[src/rtl/spi_cmd_sequencer.sv]
// Command FIFO feeding the SPI register master one frame at a time, with readback capture.
// Define SPI_SEQ_TIMEOUT_EN to abandon a command when the master never raises busy.
module spi_cmd_sequencer #(
    parameter int         WIDTH       = 24,
    parameter int         DEPTH       = 16,
    parameter int         RD_FLAG_BIT = 23,
    parameter logic [7:0] TIMEOUT     = 8'd255
) (
    input  logic                     sys_clk,
    input  logic                     n_rst,
    input  logic [WIDTH-1:0]         i_wr_data,
    input  logic                     i_wr_ena,
    output logic                     o_full,
    output logic [$clog2(DEPTH):0]   o_level,
    output logic                     o_overflow,
    output logic                     o_idle,
    output logic [WIDTH-1:0]         o_spi_in_data,
    output logic                     o_spi_in_ena,
    input  logic                     i_spi_busy,
    input  logic [WIDTH-1:0]         i_spi_miso_reg,
    input  logic                     i_spi_miso_reg_ena,
    output logic [WIDTH-1:0]         o_rd_data,
    output logic                     o_rd_valid,
    output logic                     o_timeout_err
);
    localparam int AW = $clog2(DEPTH);

    if (DEPTH < 2 || DEPTH > 256 || (DEPTH & (DEPTH - 1)) != 0 ||
        RD_FLAG_BIT >= WIDTH || TIMEOUT == 8'd0) begin : g_param_check
        $error("spi_cmd_sequencer: invalid DEPTH, RD_FLAG_BIT or TIMEOUT");
    end

    typedef enum logic [1:0] {
        S_IDLE      = 2'd0,
        S_ISSUE     = 2'd1,
        S_WAIT_BUSY = 2'd2,
        S_WAIT_DONE = 2'd3
    } state_t;

    state_t            r_state, w_state_nxt;
    logic [WIDTH-1:0]  r_mem [DEPTH];
    logic [AW-1:0]     r_wptr, r_rptr;
    logic [AW:0]       r_level;
    logic              r_overflow;
    logic [WIDTH-1:0]  r_in_data;
    logic              r_in_ena, w_in_ena_nxt;
    logic              r_is_read, r_captured;
    logic [WIDTH-1:0]  r_rd_data;
    logic              r_rd_valid;
    logic              w_push, w_pop, w_capture, w_tmo_hit;

    assign o_full   = (r_level == (AW+1)'(DEPTH));
    assign w_push   = i_wr_ena & ~o_full;
    assign w_capture = r_is_read & ~r_captured & i_spi_miso_reg_ena &
                       ((r_state == S_WAIT_BUSY) || (r_state == S_WAIT_DONE));

    always_ff @(posedge sys_clk) begin
        if (w_push) r_mem[r_wptr] <= i_wr_data;
    end

    always_ff @(posedge sys_clk or negedge n_rst) begin
        if (!n_rst) begin
            r_wptr     <= '0;
            r_rptr     <= '0;
            r_level    <= '0;
            r_overflow <= 1'b0;
        end else begin
            if (w_push) r_wptr <= r_wptr + 1'b1;
            if (w_pop)  r_rptr <= r_rptr + 1'b1;
            case ({w_push, w_pop})
                2'b10:   r_level <= r_level + 1'b1;
                2'b01:   r_level <= r_level - 1'b1;
                default: r_level <= r_level;
            endcase
            if (i_wr_ena && o_full) r_overflow <= 1'b1;
        end
    end

    always_ff @(posedge sys_clk or negedge n_rst) begin
        if (!n_rst) r_state <= S_IDLE;
        else        r_state <= w_state_nxt;
    end

    // in_ena is registered, so it is requested one state ahead of where it is seen
    always_comb begin
        w_state_nxt  = r_state;
        w_pop        = 1'b0;
        w_in_ena_nxt = 1'b0;
        case (r_state)
            S_IDLE: begin
                if (r_level != '0 && !i_spi_busy) begin
                    w_pop       = 1'b1;
                    w_state_nxt = S_ISSUE;
                end
            end
            S_ISSUE: begin
                w_in_ena_nxt = 1'b1;
                w_state_nxt  = S_WAIT_BUSY;
            end
            S_WAIT_BUSY: begin
                if (i_spi_busy)     w_state_nxt  = S_WAIT_DONE;
                else if (w_tmo_hit) w_state_nxt  = S_IDLE;
                else                w_in_ena_nxt = 1'b1;
            end
            S_WAIT_DONE: begin
                if (!i_spi_busy) w_state_nxt = S_IDLE;
            end
            default: w_state_nxt = S_IDLE;
        endcase
    end

    always_ff @(posedge sys_clk or negedge n_rst) begin
        if (!n_rst) begin
            r_in_data  <= '0;
            r_in_ena   <= 1'b0;
            r_is_read  <= 1'b0;
            r_captured <= 1'b0;
            r_rd_data  <= '0;
            r_rd_valid <= 1'b0;
        end else begin
            r_in_ena   <= w_in_ena_nxt;
            r_rd_valid <= w_capture;
            if (w_pop) begin
                r_in_data  <= r_mem[r_rptr];
                r_is_read  <= r_mem[r_rptr][RD_FLAG_BIT];
                r_captured <= 1'b0;
            end
            if (w_capture) begin
                r_rd_data  <= i_spi_miso_reg;
                r_captured <= 1'b1;
            end
        end
    end

`ifdef SPI_SEQ_TIMEOUT_EN
    logic [7:0] r_tmo_cnt;
    logic       r_timeout_err;

    assign w_tmo_hit = (r_tmo_cnt == TIMEOUT - 8'd1);

    always_ff @(posedge sys_clk or negedge n_rst) begin
        if (!n_rst) begin
            r_tmo_cnt     <= '0;
            r_timeout_err <= 1'b0;
        end else begin
            if (r_state == S_WAIT_BUSY) r_tmo_cnt <= r_tmo_cnt + 8'd1;
            else                        r_tmo_cnt <= '0;
            if (r_state == S_WAIT_BUSY && !i_spi_busy && w_tmo_hit) r_timeout_err <= 1'b1;
        end
    end

    assign o_timeout_err = r_timeout_err;
`else
    assign w_tmo_hit     = 1'b0;
    assign o_timeout_err = 1'b0;
`endif

    assign o_level       = r_level;
    assign o_overflow    = r_overflow;
    assign o_idle        = (r_level == '0) && (r_state == S_IDLE);
    assign o_spi_in_data = r_in_data;
    assign o_spi_in_ena  = r_in_ena;
    assign o_rd_data     = r_rd_data;
    assign o_rd_valid    = r_rd_valid;
endmodule

[config.mk]
export PLATFORM = ihp-sg13g2
export DESIGN_NAME = spi_cmd_sequencer
export DESIGN_NICKNAME = d
export VERILOG_FILES = /design/src/rtl/spi_cmd_sequencer.sv
export SDC_FILE = /design/constraint.sdc
export NUM_CORES = 1
export LEC_CHECK = 0
export ABC_AREA = 1
export ABC_CLOCK_PERIOD_IN_PS = 1600
export BUFFER_PORTS_ARGS = -buffer_cell sg13g2_buf_2
export CORE_ASPECT_RATIO = 1.75
export CORE_MARGIN = 20
export CORE_UTILIZATION = 30
export CTS_CLUSTER_SIZE = 8
export DETAILED_ROUTE_END_ITERATION = 6
export PLACE_DENSITY = 0.55
export SETUP_SLACK_MARGIN = 0.1
export SLEW_MARGIN = 20
export SYNTH_ARGS = -nofsm -noshare
export SYNTH_HDL_FRONTEND = slang
export SYNTH_SLANG_ARGS = --single-unit
[constraint.sdc]
create_clock -name sys_clk -period 1.6 [get_ports sys_clk]
set_input_delay 0 -clock sys_clk [delete_from_list [all_inputs] [get_ports sys_clk]]
set_output_delay 0 -clock sys_clk [all_outputs]
set_load 0.02 [all_outputs]
==> flow_summary.json, run 1 <==
{
  "clk-insertion-delay-late_ns": 0.33,
  "max-cap-violations": 0,
  "groute.usage.overall": 0.0743,
  "initial_core_utilization": 0.303,
  "yosysWarningCount": 1,
  "irDropWorstVdd_v": 0.0197,
  "tapCellCount": 0,
  "floorplan.die_area_sq_um": 156000,
  "grt_pass1_vias": 17900,
  "grt_antenna_before_repair": 0,
  "slew-limit-headroom": 0.844,
  "share_of_layout_cells_above_drive_strength_1": 0.127,
  "top_layer": "Metal4",
  "grt_first_pass_wirelength_um": 133000,
  "final_period_utilization": 0.902,
  "maximum_achievable_frequency_ghz": 0.693,
  "finalWirelength_um": 89500,
  "yosysSeqAreaShare": 0.588,
  "synth_most_common_cell": "nand2_1",
  "power_density_nw_per_um2": 997,
  "setup-violations-final": 0,
  "h_tree_level_count": 4,
  "synth_cell_types": 32,
  "timing.setup.tns_ns": 0,
  "port_buffers": 110,
  "run_status": "finished, violations left",
  "synthCells": 2183,
  "synth_largest_area_cell": "dfrbpq_1",
  "clockRootBuffer": "buf_16",
  "fp.dieW_um": 307,
  "postSynthAreaPerCell_sq_um": 17.2,
  "insertedDiodeCount": 0,
  "type_of_the_tightest_min_delay_check": "in -> reg",
  "metal4WireLength_um": 3580,
  "syn_to_final_growth_pct": 25.8,
  "ant_nets": 0,
  "category_of_the_critical_setup_timing_path": "reg -> reg",
  "ys_top_cells_by_area": "dfrbpq_1 (59%), o21ai_1 (11%), nand2_1 (8.9%)",
  "tightestPinTransition_ns": 0.391,
  "dr.pass1.iters": 4,
  "fanout_violations": 1,
  "ctsLongestPathBuffers": 3,
  "timing.critical_path.to_type": "flop",
  "rows": 123,
  "report.final.hold_viol_count": 0,
  "detail_route.wl_per_cell_um": 30.2,
  "layout.nets": 3009,
  "dp_slack_ns": 0.0456,
  "synth.top_cell.area_share": 0.588,
  "place_congestion": 0.479,
  "grt_setup_unrepaired": "yes",
  "dr_total_vias": 17700,
  "cts_tree": "built",
  "post_route_clock_skew_ns": 0.0196,
  "netlist_top_cells_count": "nand2_1 (461), dfrbpq_1 (451), o21ai_1 (447)",
  "critPathArrivalTime_ns": 1.63,
  "dieHeight_um": 508,
  "drt_iter0_drc": 890,
  "critical_path_required_ns": 1.79,
  "remaining_drc_errors": 0,
  "fp.coreArea_sq_um": 124000,
  "leakagePower_nw": 5080,
  "dr_wl_metal3_um": 36200,
  "start_kind": "flop",
  "timing.critical_path.fanout_max": 8,
  "vias_per_cell": 5.98,
  "boundaryPins": 112,
  "synth-seq-cells": 451,
  "path_clk_slew_ns": 0.02,
  "slew_viol_final": 0,
  "grt_max_degree": 17,
  "dp_hpwl_um": 68700,
  "min_period_ns": 1.44,
  "grt_overflow_total": 0,
  "mappedNetlistArea_sq_um": 37600,
  "timing.hold.ws_ns": 0.0692,
  "clock_tree_sinks": 451,
  "route.layer.metal2.wl_um": 49800,
  "yosys_most_used_dff": "dfrbpq_1",
  "violations": "max-fanout violations",
  "worst_slack_ns": 0.157,
  "cts_buffers": 74
}
==> worst max-delay path, stage by stage (launching register included) <==
cell and delay, ns:
dfrbpq_2 0.22, nor2_2 0.05, nand3_1 0.06, nand2_2 0.14
nor3_2 0.21, nand2_2 0.16, buf_8 0.14, buf_1 0.18
o21ai_1 0.14
==> path summary, 6_finish.rpt <==
| check | from | to | slack (ns) | depth (start not counted) |
|---|---|---|---|---|
| setup / recovery | o_level[2] | r_mem[14][7] | 0.16 | 8 |
| hold / removal | i_wr_data[9] | r_mem[4][9] | 0.07 | 3 |
| setup reg to reg | o_level[2] | r_mem[14][7] | 0.16 | 8 |
| hold reg to reg | r_mem[1][12] | r_mem[1][12] | 0.29 | 2 |
| max in group asynchronous | n_rst | o_spi_in_data[15] | 0.77 | 4 |
| min in group asynchronous | n_rst | o_rd_data[8] | 0.40 | 3 |
==> cells by family after synthesis <==
family / share of synthesized area
AOI/OAI and AO/OA: 0.148
xor gates and xnor gates: 0.00348
buffers and inverters: 0.0606
DFF: 0.588
muxes: 0.0130
other: 0.000387
and+or+nand+nor: 0.186
==> flip-flops by register name, indices dropped and copies added (netlist names) <==
register	cells
o_level	5
o_overflow	1
o_rd_data	24
o_rd_valid	1
o_spi_in_data	24
o_spi_in_ena	1
r_captured	1
r_mem	384
r_rptr	4
r_state	2
r_wptr	4
==> power breakdown <==
group / total [W] / internal (W) / switching, W
clock network: 0.0111 / 0.00744 / 0.00367
registers: 0.0242 / 0.0223 / 0.00187
logic: 0.0118 / 0.00485 / 0.00692
total: 0.0471 / 0.0346 / 0.0125
==> repair_timing <==
| item | in CTS | in global routing |
|---|---|---|
| pin swaps | 1 | 12 |
| endpoints found under the setup margin | 26 | 167 |
| hold buffers | 50 | 0 |
| resized for setup | 7 | 32 |
| endpoints found under the hold margin | 94 | 0 |
| setup buffers | 1 | 12 |
==> cell type report <==
| class | instances | area (sq um) |
|---|---|---|
| inverters | 54 | 299 |
| clock buffers | 82 | 3720 |
| multi-input cells | 1482 | 13200 |
| flip-flops and latches | 451 | 22100 |
| fillers | 7822 | 76900 |
| repair buffers | 508 | 5120 |
| tie cells | 385 | 2790 |
==> metal layers <==
metal,global-route usage,vias to the layer above
Metal1,-,8900
Metal2,0.197,8324
Metal3,0.106,476
Metal4,0.00270,0
Metal5,0,-
==> placed cells by master (no fill, tap or decap), drive strengths merged, types with 14 or more instances in the layout <==
cell           n
buf          540
nand2        483
dfrbpq       451
o21ai        447
tiehi        384
nand3        170
nand2b       127
a21oi         65
inv           54
nor2          52
dlygate4sd3   50
a22oi         29
a221oi        28
mux2          27
nor3          17
a21o          14
==> metrics by stage <==
stage | utilization | cell area (sq um) | std cells | total power, W
floorplan | - | 40300 | 2566 | 0.0313
global placement | 0.342 | 42400 | 2817 | 0.0355
detailed placement | 0.342 | 42400 | 2817 | 0.0358
CTS | 0.379 | 47000 | 2950 | 0.0471
global route | 0.381 | 47200 | 2962 | 0.0494
finish | 0.381 | 47200 | 2962 | 0.0471
No activity file was read; power rests on OpenSTA's default activity.
==> run 2: changes to the inputs <==
--- a/config.mk
+++ b/config.mk
@@ -10,10 +10,11 @@
 export BUFFER_PORTS_ARGS = -buffer_cell sg13g2_buf_2
 export CORE_ASPECT_RATIO = 1.75
 export CORE_MARGIN = 20
-export CORE_UTILIZATION = 30
+export CORE_UTILIZATION = 60
+export CTS_CLUSTER_DIAMETER = 40
 export CTS_CLUSTER_SIZE = 8
 export DETAILED_ROUTE_END_ITERATION = 6
-export PLACE_DENSITY = 0.55
+export PLACE_DENSITY = 0.91
 export SETUP_SLACK_MARGIN = 0.1
 export SLEW_MARGIN = 20
 export SYNTH_ARGS = -nofsm -noshare
==> flow_summary.json, run 2 (synthesis gave the netlist of run 1 again) <==
{
  "postPlaceCellArea_sq_um": 42200,
  "final_period_utilization": 0.944,
  "place.detailed.instances": 2812,
  "grt_pass1_vias": 19200,
  "fillCellCount": 2014,
  "critical_path_required_ns": 1.78,
  "category_of_the_critical_setup_timing_path": "reg -> reg",
  "largest-register": "r_mem",
  "r2r_start": "o_level[3]",
  "grt_setup_unrepaired": "yes",
  "instances_no_fill": 2969,
  "layout.nets": 3013,
  "grt_overflow_total": 0,
  "slowest_stage": "buf_1",
  "dieHeight_um": 371,
  "worst_setup_path_startpoint": "o_level[3]",
  "insertedDiodeCount": 0,
  "finish.instance_area_sq_um": 47100,
  "critPathArrivalTime_ns": 1.69,
  "share_of_layout_cells_above_drive_strength_1": 0.128,
  "max-cap-violations": 0,
  "timing.setup.tns_ns": 0,
  "clockRootBuffer": "buf_16",
  "multi_input_area_sq_um": 13200,
  "timing.critical_path.fanout_max": 8,
  "start_kind": "flop",
  "fp.dieW_um": 229,
  "finalWirelength_um": 101000,
  "cpPeakStageDelay_ns": 0.23,
  "boundaryPins": 112,
  "grt_first_pass_wirelength_um": 147000,
  "irDropWorstVdd_v": 0.0219,
  "initial_core_utilization": 0.612,
  "worst_setup_path_endpoint": "r_mem[14][16]",
  "syn_to_final_growth_pct": 25.5,
  "busiest_grt_layer": "Metal2",
  "grtUsagemetal3": 0.195,
  "r2r_end": "r_mem[14][16]",
  "cp_cell_sequence": "nor2_2 -> nand3_1 -> nand2_2 -> nor3_2 -> buf_8 -> nand2_2 -> buf_2 -> buf_1 -> nand2_1 -> o21ai_1",
  "slew_viol_final": 0,
  "remaining_drc_errors": 0,
  "path_clk_slew_ns": 0.03,
  "timing.hold.ws_ns": 0.104,
  "vias_per_cell": 7.02,
  "cts_tree": "built",
  "mostFrequentLayoutCells": "nand2_1 (460), o21ai_1 (447), dfrbpq_1 (447)",
  "tightestPinTransition_ns": 0.383,
  "post_route_clock_skew_ns": 0.0139,
  "largest_register_ff_count": 384,
  "groute.usage.overall": 0.151,
  "crit_path_frequent_cell": "nand2_2",
  "h_tree_level_count": 4,
  "timing.critical_path.to_type": "flop",
  "leakagePower_nw": 1340,
  "most_common_library_cell_in_the_layout_ignoring_fill_and_taps": "nand2_1",
  "slew-limit-headroom": 0.847,
  "ant_nets": 0,
  "detail_route.wl_per_cell_um": 34.1,
  "setup-violations-final": 0,
  "power_density_nw_per_um2": 1030,
  "grt_max_degree": 17,
  "dr.pass1.iters": 5,
  "maximum_achievable_frequency_ghz": 0.662,
  "report.final.hold_viol_count": 0,
  "grt_antenna_before_repair": 0,
  "storage_cell_area_sq_um": 22100,
  "number_of_cells_on_the_worst_reg_to_reg_path": 10,
  "clk-insertion-delay-late_ns": 0.32,
  "ctsLongestPathBuffers": 3,
  "fanout_violations": 1,
  "drt_iter0_drc": 2534,
  "floorplan.die_area_sq_um": 85000,
  "grtUsagemetal2": 0.399,
  "port_buffers": 110,
  "ff_to_ff_setup_slack_ns": 0.09,
  "rows": 86,
  "min_period_ns": 1.51,
  "tapCellCount": 0,
  "type_of_the_tightest_min_delay_check": "in -> reg",
  "cts_buffers": 75,
  "gr-usage-metal4": 0.0329,
  "clock_tree_sinks": 451,
  "place_congestion": 0.475,
  "dr_total_vias": 20800,
  "violations": "max-fanout violations",
  "run_status": "finished, violations left",
  "fp.coreArea_sq_um": 61300,
  "dp_hpwl_um": 61700
}
==> run 2: cell types whose count changed in the layout (fill, tap and decap cells not counted), sizes merged <==
cell,previous run,this run
buf,540,551
dlygate4sd3,50,44
inv,54,56
==> run 2: worst min-delay path by stage <==
stage | start | to | slack, ns | cells after the start
after floorplan | n_rst | o_level[0] | 0.1 | 0
after global placement | i_wr_data[1] | r_mem[0][1] | 0.19 | 3
after detailed placement | i_spi_miso_reg[0] | o_rd_data[0] | 0.20 | 2
after CTS | i_wr_data[17] | r_mem[12][17] | 0.004 | 3
after global routing | i_wr_data[15] | r_mem[0][15] | 0.07 | 4
final | i_wr_data[15] | r_mem[0][15] | 0.10 | 4
==> run 2: where the power goes <==
part / switching (W) / internal [W] / total (W)
logic: 0.00800 / 0.00483 / 0.0128
clock network: 0.00366 / 0.00753 / 0.0112
registers: 0.00221 / 0.0223 / 0.0245
total: 0.0139 / 0.0347 / 0.0486
==> run 2: area by class of cell <==
| cell class | instances | area share |
|---|---|---|
| Multi-Input combinational cell | 1482 | 0.280 |
| Sequential cell | 451 | 0.469 |
| Tie cell | 385 | 0.0593 |
| Clock inverter | 2 | 0.000231 |
| Inverter | 54 | 0.00643 |
| Timing Repair Buffer | 511 | 0.105 |
| Clock buffer | 84 | 0.0799 |
==> run 2: repair_timing <==
item,CTS,global route
pin swaps,5,12
setup buffers,12,16
hold buffers,43,1
endpoints found under the hold margin,63,2
setup endpoints to repair,109,363
gates cloned,0,0
resized for setup,11,55
==> run 2: metrics by stage <==
stage / util / worst slack [ns] / total power (W)
6_report: 0.769 / 0.0899 / 0.0486
5_1_grt: 0.769 / 0.0298 / 0.0501
4_1_cts: 0.764 / 0.102 / 0.0475
3_5_place_dp: 0.688 / 0.0305 / 0.0354
3_3_place_gp: 0.688 / 0.0824 / 0.0347
2_1_floorplan: - / 0.342 / 0.0313
==> run 2: routing by layer <==
layer | vias up | routed length (um)
Metal4 | 38 | 17300
Metal3 | 2189 | 37100
Metal1 | 8905 | -
Metal2 | 9717 | 46600
Metal5 | - | 167
==> run 2: critical path: cells and delay by family, from the launching register on <==
| kind | cells | cell delay, ns |
|---|---|---|
| and+or+nand+nor | 6 | 0.60 |
| DFF | 1 | 0.22 |
| AOI/OAI and AO/OA | 1 | 0.07 |
| buffers and inverters | 3 | 0.47 |
==> run 3: changes to the inputs <==
--- a/config.mk
+++ b/config.mk
@@ -6,7 +6,7 @@
 export NUM_CORES = 1
 export LEC_CHECK = 0
 export ABC_AREA = 1
-export ABC_CLOCK_PERIOD_IN_PS = 1600
+export ABC_CLOCK_PERIOD_IN_PS = 1400
 export BUFFER_PORTS_ARGS = -buffer_cell sg13g2_buf_2
 export CORE_ASPECT_RATIO = 1.75
 export CORE_MARGIN = 20
==> constraint.sdc (replaced) <==
create_clock -name sys_clk -period 1.4 [get_ports sys_clk]
set_input_delay 0 -clock sys_clk [delete_from_list [all_inputs] [get_ports sys_clk]]
set_output_delay 0 -clock sys_clk [all_outputs]
set_load 0.02 [all_outputs]
==> flow_summary.json, run 3 (synthesis gave the netlist of run 1 again) <==
{
  "run_status": "finished, violations left",
  "violations": "max-fanout violations, negative setup slack",
  "seqPwrFrac": 0.456,
  "ant_nets": 0,
  "slew_viol_final": 0,
  "clock_tree_sinks": 451,
  "dr.pass1.iters": 7,
  "crit_path_frequent_cell": "nand2_2",
  "finish.instance_area_sq_um": 52500,
  "slowest_stage": "o21ai_1",
  "postPlaceCellArea_sq_um": 42500,
  "drt_iter0_drc": 3950,
  "type_of_the_tightest_min_delay_check": "in -> async",
  "timing.critical_path.to_type": "flop",
  "port_buffers": 110,
  "groute.usage.overall": 0.162,
  "grt_antenna_before_repair": 0,
  "most_common_library_cell_in_the_layout_ignoring_fill_and_taps": "o21ai_1",
  "rows": 86,
  "insertedDiodeCount": 0,
  "start_kind": "flop",
  "ctsLongestPathBuffers": 3,
  "leakagePower_nw": 1190,
  "grt_max_degree": 17,
  "largest_register_ff_count": 384,
  "path_clk_slew_ns": 0.03,
  "dieHeight_um": 371,
  "mostFrequentLayoutCells": "o21ai_1 (447), dfrbpq_1 (445), nand2_1 (395)",
  "dp_hpwl_um": 62300,
  "ff_to_ff_setup_slack_ns": -0.26,
  "grt_first_pass_wirelength_um": 156000,
  "worst_slack_ns": -0.259,
  "number_of_cells_on_the_worst_reg_to_reg_path": 9,
  "grt_pass1_vias": 19800,
  "tightestPinTransition_ns": 0.479,
  "share_of_layout_cells_above_drive_strength_1": 0.193,
  "comb_power_share": 0.331,
  "remaining_drc_errors": 0,
  "critical_path_required_ns": 1.54,
  "grt_overflow_total": 0,
  "r2r_start": "o_level[0]",
  "finalWirelength_um": 145000,
  "fp.dieW_um": 229,
  "setup-violations-final": 328,
  "p_total_w": 0.0631,
  "cp.buffers_inverters": 3,
  "clk-insertion-delay-late_ns": 0.33,
  "vias_per_cell": 7.88,
  "cpPeakStageDelay_ns": 0.26,
  "clockRootBuffer": "buf_16",
  "floorplan.die_area_sq_um": 85000,
  "place_congestion": 0.485,
  "fillCellCount": 1418,
  "dr_total_vias": 24200,
  "critPathArrivalTime_ns": 1.80,
  "critical-path-top-delay-family": "simple AND/OR/NAND/NOR gates",
  "cts_tree": "built",
  "r2r_end": "r_mem[7][14]",
  "final_period_utilization": 1.18,
  "max-cap-violations": 0,
  "irDropWorstVdd_v": 0.0275,
  "report.final.hold_viol_count": 0,
  "maximum_achievable_frequency_ghz": 0.603,
  "power.clock.fraction": 0.212,
  "min_period_ns": 1.66,
  "net_load_switching_power_w": 0.0203,
  "detail_route.wl_per_cell_um": 47.1,
  "grt_setup_unrepaired": "yes",
  "timing.critical_path.fanout_max": 8,
  "h_tree_level_count": 4,
  "cp_cell_sequence": "nor2_2 -> nand3_1 -> nand2_2 -> nor3_2 -> buf_1 -> nand2_2 -> buf_8 -> buf_2 -> o21ai_1",
  "initial_core_utilization": 0.612,
  "fp.coreArea_sq_um": 61300,
  "intPower_w": 0.0427,
  "fanout_violations": 1,
  "sw_frac_of_total": 0.323,
  "cts_buffers": 77,
  "largest-register": "r_mem",
  "layout.nets": 3111,
  "slew-limit-headroom": 0.809,
  "post_route_clock_skew_ns": 0.0150,
  "syn_to_final_growth_pct": 39.7,
  "power_density_nw_per_um2": 1200,
  "tapCellCount": 0,
  "category_of_the_critical_setup_timing_path": "reg -> reg",
  "boundaryPins": 112
}
[run 3: cell types whose count changed in the layout (fill, tap and decap cells not counted), moves of 6 or more]
cell and change:
buf_8 +74, nand2_2 +65, buf_1 -24, a21oi_1 -14
buf_16 +79, a21oi_2 +14, buf_2 -40, nand2_1 -65
inv_4 +6
[run 3: repair_timing]
action	4_1_cts	5_1_grt
endpoints found under the setup margin	337	370
endpoints found under the hold margin	79	0
hold buffers	47	0
pin swaps	23	98
resized for setup	108	459
setup buffers	27	82
[run 3: area by class of cell]
type                            instances  area (sq um)  area share
Sequential cell                       451         22100       0.421
Clock buffer                           83          3740      0.0714
Inverter                               54           330     0.00630
Clock inverter                          9          68.9     0.00131
Multi-Input combinational cell       1482         13500       0.258
Tie cell                              385          2790      0.0533
Timing Repair Buffer                  607          9880       0.188
[run 3: through the flow]
stage / std cells / setup slack, ns / setup TNS (ns) / hold slack (ns) / util
finish: 3071 / -0.259 / -23.50 / 0.120 / 0.855
global route: 3071 / -0.265 / -38.16 / 0.0375 / 0.855
CTS: 2989 / 0.0713 / 0 / 0.0127 / 0.779
detailed placement: 2823 / -0.0490 / -0.113 / 0.197 / 0.693
global placement: 2823 / 0.00312 / 0 / 0.197 / 0.693
floorplan: 2566 / 0.142 / 0 / 0.0970 / -
[run 3: power by group through the flow]
stage          combinational (W)  sequential [W]  clock [W]
2_1_floorplan            0.00848          0.0273          0
3_3_place_gp              0.0124          0.0275          0
3_5_place_dp              0.0131          0.0277          0
4_1_cts                   0.0146          0.0278     0.0127
5_1_grt                   0.0215          0.0289     0.0136
6_report                  0.0209          0.0288     0.0134
[run 3: worst register-to-register path, stage by stage (launching register included)]
cell and delay [ns]:
dfrbpq_1 0.24, nor2_2 0.08, nand3_1 0.08, nand2_2 0.15, nor3_2 0.19, buf_1 0.14, nand2_2 0.10, buf_8 0.12
buf_2 0.12, o21ai_1 0.26
[run 3: worst max-delay path by stage]
| stage | startpoint | to | depth (start not counted) |
|---|---|---|---|
| finish | o_level[0] | r_mem[7][14] | 9 |
| global route | r_rptr[1] | o_spi_in_data[23] | 12 |
| CTS | r_rptr[1] | o_spi_in_data[16] | 10 |
| detailed placement | r_rptr[1] | o_spi_in_data[0] | 10 |
| global placement | r_rptr[1] | o_spi_in_data[13] | 9 |
| floorplan | o_level[0] | r_mem[7][14] | 11 |
[run 3: routing by layer]
metal	vias up	track usage	share of wire	routed length, um
Metal2	11300	0.422	0.39	56800
Metal4	210	0.0524	0.25	36100
Metal1	9125	-	-	-
Metal3	3594	0.201	0.35	50600
Metal5	-	0	0.0072	1040
